## config.mk

```make
export PLATFORM = asap7
export DESIGN_NAME = mem_port_arbiter_flat
export DESIGN_NICKNAME = d
export VERILOG_FILES = /design/src/rtl/mem_port_arbiter_pkg.sv /design/src/rtl/mem_port_arbiter_if.sv /design/src/rtl/mem_port_arbiter_starve_ctr.sv /design/src/rtl/mem_port_arbiter.sv /design/src/flat_wrapper.sv
export SDC_FILE = /design/constraint.sdc
export NUM_CORES = 1
export LEC_CHECK = 0
export BUFFER_PORTS_ARGS = -buffer_cell BUFx2_ASAP7_75t_R
export CAP_MARGIN = 5
export CORE_MARGIN = 1.2
export CORE_UTILIZATION = 52
export CORNER = TC
export DETAILED_ROUTE_END_ITERATION = 12
export PLACE_DENSITY = 0.83
export SYNTH_ARGS = -nofsm -noshare
export SYNTH_HDL_FRONTEND = slang
export SYNTH_SLANG_ARGS = --single-unit
```

## constraint.sdc

```tcl
# times in ps, capacitances in fF
create_clock -name clk -period 290 [get_ports clk]
set_clock_uncertainty 5 [all_clocks]
set_input_delay 0 -clock clk [delete_from_list [all_inputs] [get_ports clk]]
set_output_delay 0 -clock clk [all_outputs]
set_load 2 [all_outputs]
```

## src/rtl/mem_port_arbiter_pkg.sv

```systemverilog
// rtl/mem_port_arbiter_pkg.sv - shared types and constants for the memory port arbiter
package mem_arb_pkg;

  typedef enum logic [1:0] {
    IDLE,
    BUSY_I,
    BUSY_D,
    DONE
  } arb_state_e;

  localparam logic PORT_I = 1'b0;
  localparam logic PORT_D = 1'b1;

  // Byte-offset bits that must be zero for a word access
  localparam logic [1:0] ALIGN_MASK = 2'b11;

  function automatic logic is_misaligned(input logic [1:0] lsb);
    return (lsb & ALIGN_MASK) != 2'b00;
  endfunction

endpackage

```

## src/rtl/mem_port_arbiter_if.sv

```systemverilog
// rtl/mem_port_arbiter_if.sv - backend memory handshake bus between arbiter and memory macro
interface mem_port_arbiter_if #(
  parameter int ADDR_W = 32,
  parameter int DATA_W = 32
) ();

  logic              mem_req;
  logic              mem_we;
  logic [ADDR_W-1:0] mem_addr;
  logic [DATA_W-1:0] mem_wdata;
  logic [DATA_W-1:0] mem_rdata;
  logic              mem_ready;

  modport master (
    output mem_req,
    output mem_we,
    output mem_addr,
    output mem_wdata,
    input  mem_rdata,
    input  mem_ready
  );

  modport slave (
    input  mem_req,
    input  mem_we,
    input  mem_addr,
    input  mem_wdata,
    output mem_rdata,
    output mem_ready
  );

endinterface

```

## src/rtl/mem_port_arbiter_starve_ctr.sv

```systemverilog
// rtl/mem_port_arbiter_starve_ctr.sv - saturating count of data grants made while fetch waits
module arb_starve_ctr #(
  parameter int MAX_CONSEC = 4
) (
  input  logic clk,
  input  logic rst_n,
  input  logic inc,
  input  logic clr,
  output logic at_max
);

  localparam logic [3:0] MAX_CNT = 4'(MAX_CONSEC);

  logic [3:0] cnt;

  always_ff @(posedge clk or negedge rst_n) begin
    if (!rst_n) begin
      cnt <= 4'd0;
    end else if (clr) begin
      cnt <= 4'd0;
    end else if (inc && (cnt != MAX_CNT)) begin
      cnt <= cnt + 4'd1;
    end
  end

  assign at_max = (cnt == MAX_CNT);

endmodule

```

## src/rtl/mem_port_arbiter.sv

```systemverilog
// rtl/mem_port_arbiter.sv - shares one variable-latency memory between fetch and data ports
module mem_port_arbiter
  import mem_arb_pkg::*;
#(
  parameter int ADDR_W     = 32,
  parameter int DATA_W     = 32,
  parameter int MAX_CONSEC = 4
) (
  input  logic                clk,
  input  logic                rst_n,
  input  logic                if_req,
  input  logic [ADDR_W-1:0]   if_addr,
  output logic [DATA_W-1:0]   if_rdata,
  output logic                if_done,
  output logic                if_stall,
  input  logic                d_req,
  input  logic                d_we,
  input  logic [ADDR_W-1:0]   d_addr,
  input  logic [DATA_W-1:0]   d_wdata,
  output logic [DATA_W-1:0]   d_rdata,
  output logic                d_done,
  output logic                d_err,
  output logic                d_stall,
  mem_port_arbiter_if.master  mem
);

  localparam logic [ADDR_W-1:0] WORD_MASK = ~(ADDR_W'(ALIGN_MASK));

  arb_state_e state;
  logic       at_max;
  logic       d_live;
  logic       d_bad;
  logic       d_ok;
  logic       grant_i;
  logic       grant_d;
  logic       win_port;

  // d_err is still high in the cycle after the error while the stale request is
  // being withdrawn, so that request must not be seen again.
  assign d_live   = d_req && !d_err;
  assign d_bad    = d_live && is_misaligned(d_addr[1:0]);
  assign d_ok     = d_live && !is_misaligned(d_addr[1:0]);
  assign grant_i  = (state == IDLE) && !d_bad && if_req && (!d_ok || at_max);
  assign grant_d  = (state == IDLE) && !d_bad && d_ok && !grant_i;
  assign win_port = grant_i ? PORT_I : PORT_D;

  assign if_stall = if_req && !if_done;
  assign d_stall  = d_req && !(d_done || d_err);

  arb_starve_ctr #(
    .MAX_CONSEC(MAX_CONSEC)
  ) u_starve_ctr (
    .clk   (clk),
    .rst_n (rst_n),
    .inc   (grant_d && if_req),
    .clr   (grant_i || (grant_d && !if_req)),
    .at_max(at_max)
  );

  always_ff @(posedge clk or negedge rst_n) begin
    if (!rst_n) begin
      state         <= IDLE;
      mem.mem_req   <= 1'b0;
      mem.mem_we    <= 1'b0;
      mem.mem_addr  <= '0;
      mem.mem_wdata <= '0;
      if_rdata      <= '0;
      d_rdata       <= '0;
      if_done       <= 1'b0;
      d_done        <= 1'b0;
      d_err         <= 1'b0;
    end else begin
      if_done <= 1'b0;
      d_done  <= 1'b0;
      d_err   <= 1'b0;
      case (state)
        IDLE: begin
          if (d_bad) begin
            d_err <= 1'b1;
          end else if (grant_i || grant_d) begin
            state       <= (win_port == PORT_D) ? BUSY_D : BUSY_I;
            mem.mem_req <= 1'b1;
            if (win_port == PORT_D) begin
              mem.mem_we    <= d_we;
              mem.mem_addr  <= d_addr & WORD_MASK;
              mem.mem_wdata <= d_wdata;
            end else begin
              mem.mem_we    <= 1'b0;
              mem.mem_addr  <= if_addr & WORD_MASK;
              mem.mem_wdata <= '0;
            end
          end
        end
        BUSY_I, BUSY_D: begin
          if (mem.mem_ready) begin
            mem.mem_req <= 1'b0;
            mem.mem_we  <= 1'b0;
            state       <= DONE;
            if (state == BUSY_I) begin
              if_rdata <= mem.mem_rdata;
              if_done  <= 1'b1;
            end else begin
              if (!mem.mem_we) begin
                d_rdata <= mem.mem_rdata;
              end
              d_done <= 1'b1;
            end
          end
        end
        DONE: begin
          state <= IDLE;
        end
        default: begin
          state <= IDLE;
        end
      endcase
    end
  end

endmodule

```

## src/flat_wrapper.sv

```systemverilog
// flat-port wrapper written by rule: the top's interface ports become plain ports
module mem_port_arbiter_flat import mem_arb_pkg::*;
#(
  parameter int ADDR_W     = 32,
  parameter int DATA_W     = 32,
  parameter int MAX_CONSEC = 4
)
  (clk, rst_n, if_req, if_addr, if_rdata, if_done, if_stall, d_req, d_we, d_addr, d_wdata, d_rdata, d_done, d_err, d_stall, mem_mem_req, mem_mem_we, mem_mem_addr, mem_mem_wdata, mem_mem_rdata, mem_mem_ready);
  mem_port_arbiter_if #(.ADDR_W(ADDR_W), .DATA_W(DATA_W)) mem_i ();
  input  logic clk;
  input  logic rst_n;
  input  logic if_req;
  input  logic [ADDR_W-1:0] if_addr;
  output logic [DATA_W-1:0] if_rdata;
  output logic if_done;
  output logic if_stall;
  input  logic d_req;
  input  logic d_we;
  input  logic [ADDR_W-1:0] d_addr;
  input  logic [DATA_W-1:0] d_wdata;
  output logic [DATA_W-1:0] d_rdata;
  output logic d_done;
  output logic d_err;
  output logic d_stall;
  output wire logic [$bits(mem_i.mem_req)-1:0] mem_mem_req;
  output wire logic [$bits(mem_i.mem_we)-1:0] mem_mem_we;
  output wire logic [$bits(mem_i.mem_addr)-1:0] mem_mem_addr;
  output wire logic [$bits(mem_i.mem_wdata)-1:0] mem_mem_wdata;
  input wire logic [$bits(mem_i.mem_rdata)-1:0] mem_mem_rdata;
  input wire logic [$bits(mem_i.mem_ready)-1:0] mem_mem_ready;
  assign mem_mem_req = mem_i.mem_req;
  assign mem_mem_we = mem_i.mem_we;
  assign mem_mem_addr = mem_i.mem_addr;
  assign mem_mem_wdata = mem_i.mem_wdata;
  assign mem_i.mem_rdata = mem_mem_rdata;
  assign mem_i.mem_ready = mem_mem_ready;
  mem_port_arbiter #(.ADDR_W(ADDR_W), .DATA_W(DATA_W), .MAX_CONSEC(MAX_CONSEC)) u_core (.clk(clk), .rst_n(rst_n), .if_req(if_req), .if_addr(if_addr), .if_rdata(if_rdata), .if_done(if_done), .if_stall(if_stall), .d_req(d_req), .d_we(d_we), .d_addr(d_addr), .d_wdata(d_wdata), .d_rdata(d_rdata), .d_done(d_done), .d_err(d_err), .d_stall(d_stall), .mem(mem_i));
endmodule
```

==> flow_summary_export.csv <==
group,metric,value,unit
power_and_ir_drop,combPwrFrac,0.493,
worst_setup_path,path_class,"register to register",
placed_design,routabilityCongestion,0.573,
power_and_ir_drop,powerDensity,19100,nW/um2
sta,worstMarginPinSlew,157,ps
synth,ys_seq_area_frac,0.525,
layout,drive_gt1_frac,0.613,
route,route.final.wire_length,3890,um
worst_setup_path,crit_required,362,ps
floorplanning,die_y,16.2,um
cts,insertion_delay,84,ps
worst_setup_path,cp-startpoint,"u_core.state[0]",
worst_setup_path,path_max_fanout,55,
synth,yosys.area_share.simple,0.0864,
synth,synth_seq_cells,137,
cts,clock_sinks,137,
worst_setup_path,start_kind,"register",
sta,holdWs,-20.4,ps
power_and_ir_drop,pwr-share-clk,0.179,
route,via_per_inst,6.61,
synth,synth.area.top_cells,"DFFASRHQNx1, AO21x1, AO211x2",
synth,synth_compound_area_frac,0.286,
power_and_ir_drop,p_switching,0.00123,W
worst_hold_path,min_path_cells,5,
global_routing,grt_usage,0.125,
job,cap_violations,0,
sta,fin_crit,297,ps
power_and_ir_drop,intPower,0.00198,W
synth,synth.cell_area,98.9,um2
power_and_ir_drop,ir_worst_vdd,0.00725,V
worst_setup_path,worstReg2RegEnd,"u_core.if_rdata[12]",
cts,cts_made_buffers,17,
synth,synthCells,654,
worst_hold_path,hold_path_class,"input port to register",
sta,worst_slack,-6.98,ps
synth,synth_top_area_cell,"DFFASRHQNx1",
global_routing,grt_start_max_net_pins,56,
worst_setup_path,reg2reg_from,"u_core.state[0]",
cts,clk_path_buf_depth,2,
synth,synth.distinct_cells,28,
sta,timing.final.crit_share,1.02,
placed_design,place_ws,21.1,ps
run_status,outcome,"finished with violations",
layout,fillCellCount,553,
floorplanning,die_area,262,um2
global_routing,grt-ovfl-total,0,
sta,fmax,3370,MHz
sta,hold_viol,30,
cts,htree_levels,4,
run_status,violations,"hold timing, setup timing",
synth,yosys.area_share.xor_xnor,0,
global_routing,grt_pass1_vias,8404,
sta,final-max-slew-violation-count,0,
power_and_ir_drop,power_leakage,127,nW
worst_setup_path,reg2reg_depth,6,
sta,setup_viol,14,
synth,synthArstFlopShare,1.00,
layout,antenna_cells,0,
cts,cts_tree,"done",
worst_setup_path,r2r_slack,-7,ps
synth,synth_top_flop_cell,"DFFASRHQNx1",
route,drcViolationCount,0,
power_and_ir_drop,seqPwrFrac,0.328,
floorplanning,rows,50,
synth,synth_top_cell_area_share,0.525,
worst_setup_path,cp-end-kind,"register",
placed_design,place.port_buffers,264,
worst_setup_path,arrival,369,ps
synth,ys_warn_count,1,
route,drtIter0Drc,266,
worst_setup_path,crit_end,"u_core.if_rdata[12]",
cts,cts_setup_buffers,0,
cts,root_buffer,"BUFx4",
synth,synth_comb_area_leader,"compound AO/OA/AOI/OAI gates",
placed_design,hpwl,1730,um
sta,relSlewSlack,0.509,
synth,synth.most_common_cell,"INVx1",
route,firstDrtPassIters,4,
global_routing,grt_pass1_wl,4190,um
layout,layout.nets,1691,
layout,area_growth,70.5,%
floorplanning,start_util,0.534,
route,route.antenna.remaining_nets,0,
synth,ys_top_cells_by_count,"INVx1, DFFASRHQNx1, AO21x1, AND2x2, NOR2x1",
route,num_vias,11033,
cts,clk_pin_slew,17,ps
route,wire_per_inst,2.33,um
floorplanning,chipWidth,16.2,um
floorplanning,ios,269,
floorplanning,coreArea,185,um2
power_and_ir_drop,power.share.switching,0.384,
synth,synth_fa_ha_area_frac,0,
synth,avgSynthCellArea,0.151,um2
area by class of cell:
class,count,area (um2),area share
repair buffers,795,59.1,0.351
flip-flops and latches,137,51.9,0.308
multi-input cells,328,36.8,0.218
inverters,139,6.08,0.0361
tie cells,139,6.08,0.0361
clock buffers,20,3.92,0.0233
well taps,100,2.92,0.0173
clock inverters,12,1.72,0.0102
stage by stage:
step           instance area, um2  setup TNS, ps  std cells  total power [W]  utilization
2_1_floorplan                 105              0        791          0.00192            -
3_3_place_gp                  126              0       1126          0.00231        0.678
3_5_place_dp                  126              0       1126          0.00233        0.678
4_1_cts                       148              0       1390          0.00301        0.800
5_1_grt                       169          -40.4       1670          0.00328        0.910
6_report                      169          -49.7       1670          0.00321        0.910
power groups by stage:
stage	registers, W	logic [W]	clock network, W
5_1_grt	0.00106	0.00163	0.000589
6_report	0.00105	0.00158	0.000574
2_1_floorplan	0.00102	0.000904	0
3_5_place_dp	0.00104	0.00129	0
3_3_place_gp	0.00103	0.00128	0
4_1_cts	0.00103	0.00142	0.000565
flip-flops by register name (all words and copies together) (netlist names), 2 cells and up:
signal                   flops
u_core.if_rdata             32
u_core.state                 2
u_core.d_rdata              32
u_core.mem.mem_addr         30
u_core.mem.mem_wdata        32
u_core.u_starve_ctr.cnt      4
routing by layer:
layer / GRT usage / routed length, um / vias up / part of all wire
M1: - / - / 3773 / -
M4: 0.0493 / 530 / 260 / 0.14
M3: 0.263 / 2110 / 1267 / 0.54
M7: 0 / 0 / - / 0
M6: 0 / 0 / 0 / 0
M2: 0.244 / 980 / 5733 / 0.25
M5: 0.0559 / 271 / 0 / 0.070
critical path, stage by stage (launching register included):
cell and delay (ps):
DFFASRHQNx1 82, INVx1 25, AND3x1 33, BUFx8 44, NOR2x1 25, AO21x1 27
BUFx2 21
timing repair:
action                     CTS  global route
hold endpoints to repair   274           135
hold buffers               232           280
setup endpoints to repair    0             5
resized for setup            0             1
kinds of logic after synthesis:
| family | after synthesis |
|---|---|
| AO/OA/AOI/OAI | 232 |
| buffers and inverters | 187 |
| flip-flops | 137 |
| AND/OR/NAND/NOR | 96 |
| other | 2 |
worst min-delay path by stage:
stage                      from                      end
finish              if_addr[11]  u_core.mem.mem_addr[11]
global route        if_addr[11]  u_core.mem.mem_addr[11]
CTS                  if_addr[5]   u_core.mem.mem_addr[5]
detailed placement        rst_n       u_core.d_rdata[27]
global placement          rst_n       u_core.d_rdata[27]
floorplan                 rst_n            u_core.d_done
layout by cell type, fill, tap and decap left out:
cell and count:
AND2x2 35, AND2x4 1, AND3x1 8, AND4x1 3, AO211x2 30, AO21x1 99, AO22x1 2, AO22x2 30
AO32x1 1, AOI211x1 1, AOI21x1 33, BUFx10 17, BUFx2 775, BUFx3 5, BUFx4 2, BUFx6f 13
BUFx8 3, CKINVDCx5p33 1, CKINVDCx6p67 1, DFFASRHQNx1 137, INVx1 139, INVx4 4, INVx5 2, INVx6 3
INVx8 1, NAND2x1 6, NOR2x1 34, OA211x2 2, OA21x2 32, OA31x2 1, OAI21x1 1, OR2x2 4
OR3x1 3, OR4x1 1, OR5x1 1, TIEHIx1 137, TIELOx1 2
Note: power is estimated with default switching activity, not from simulation.
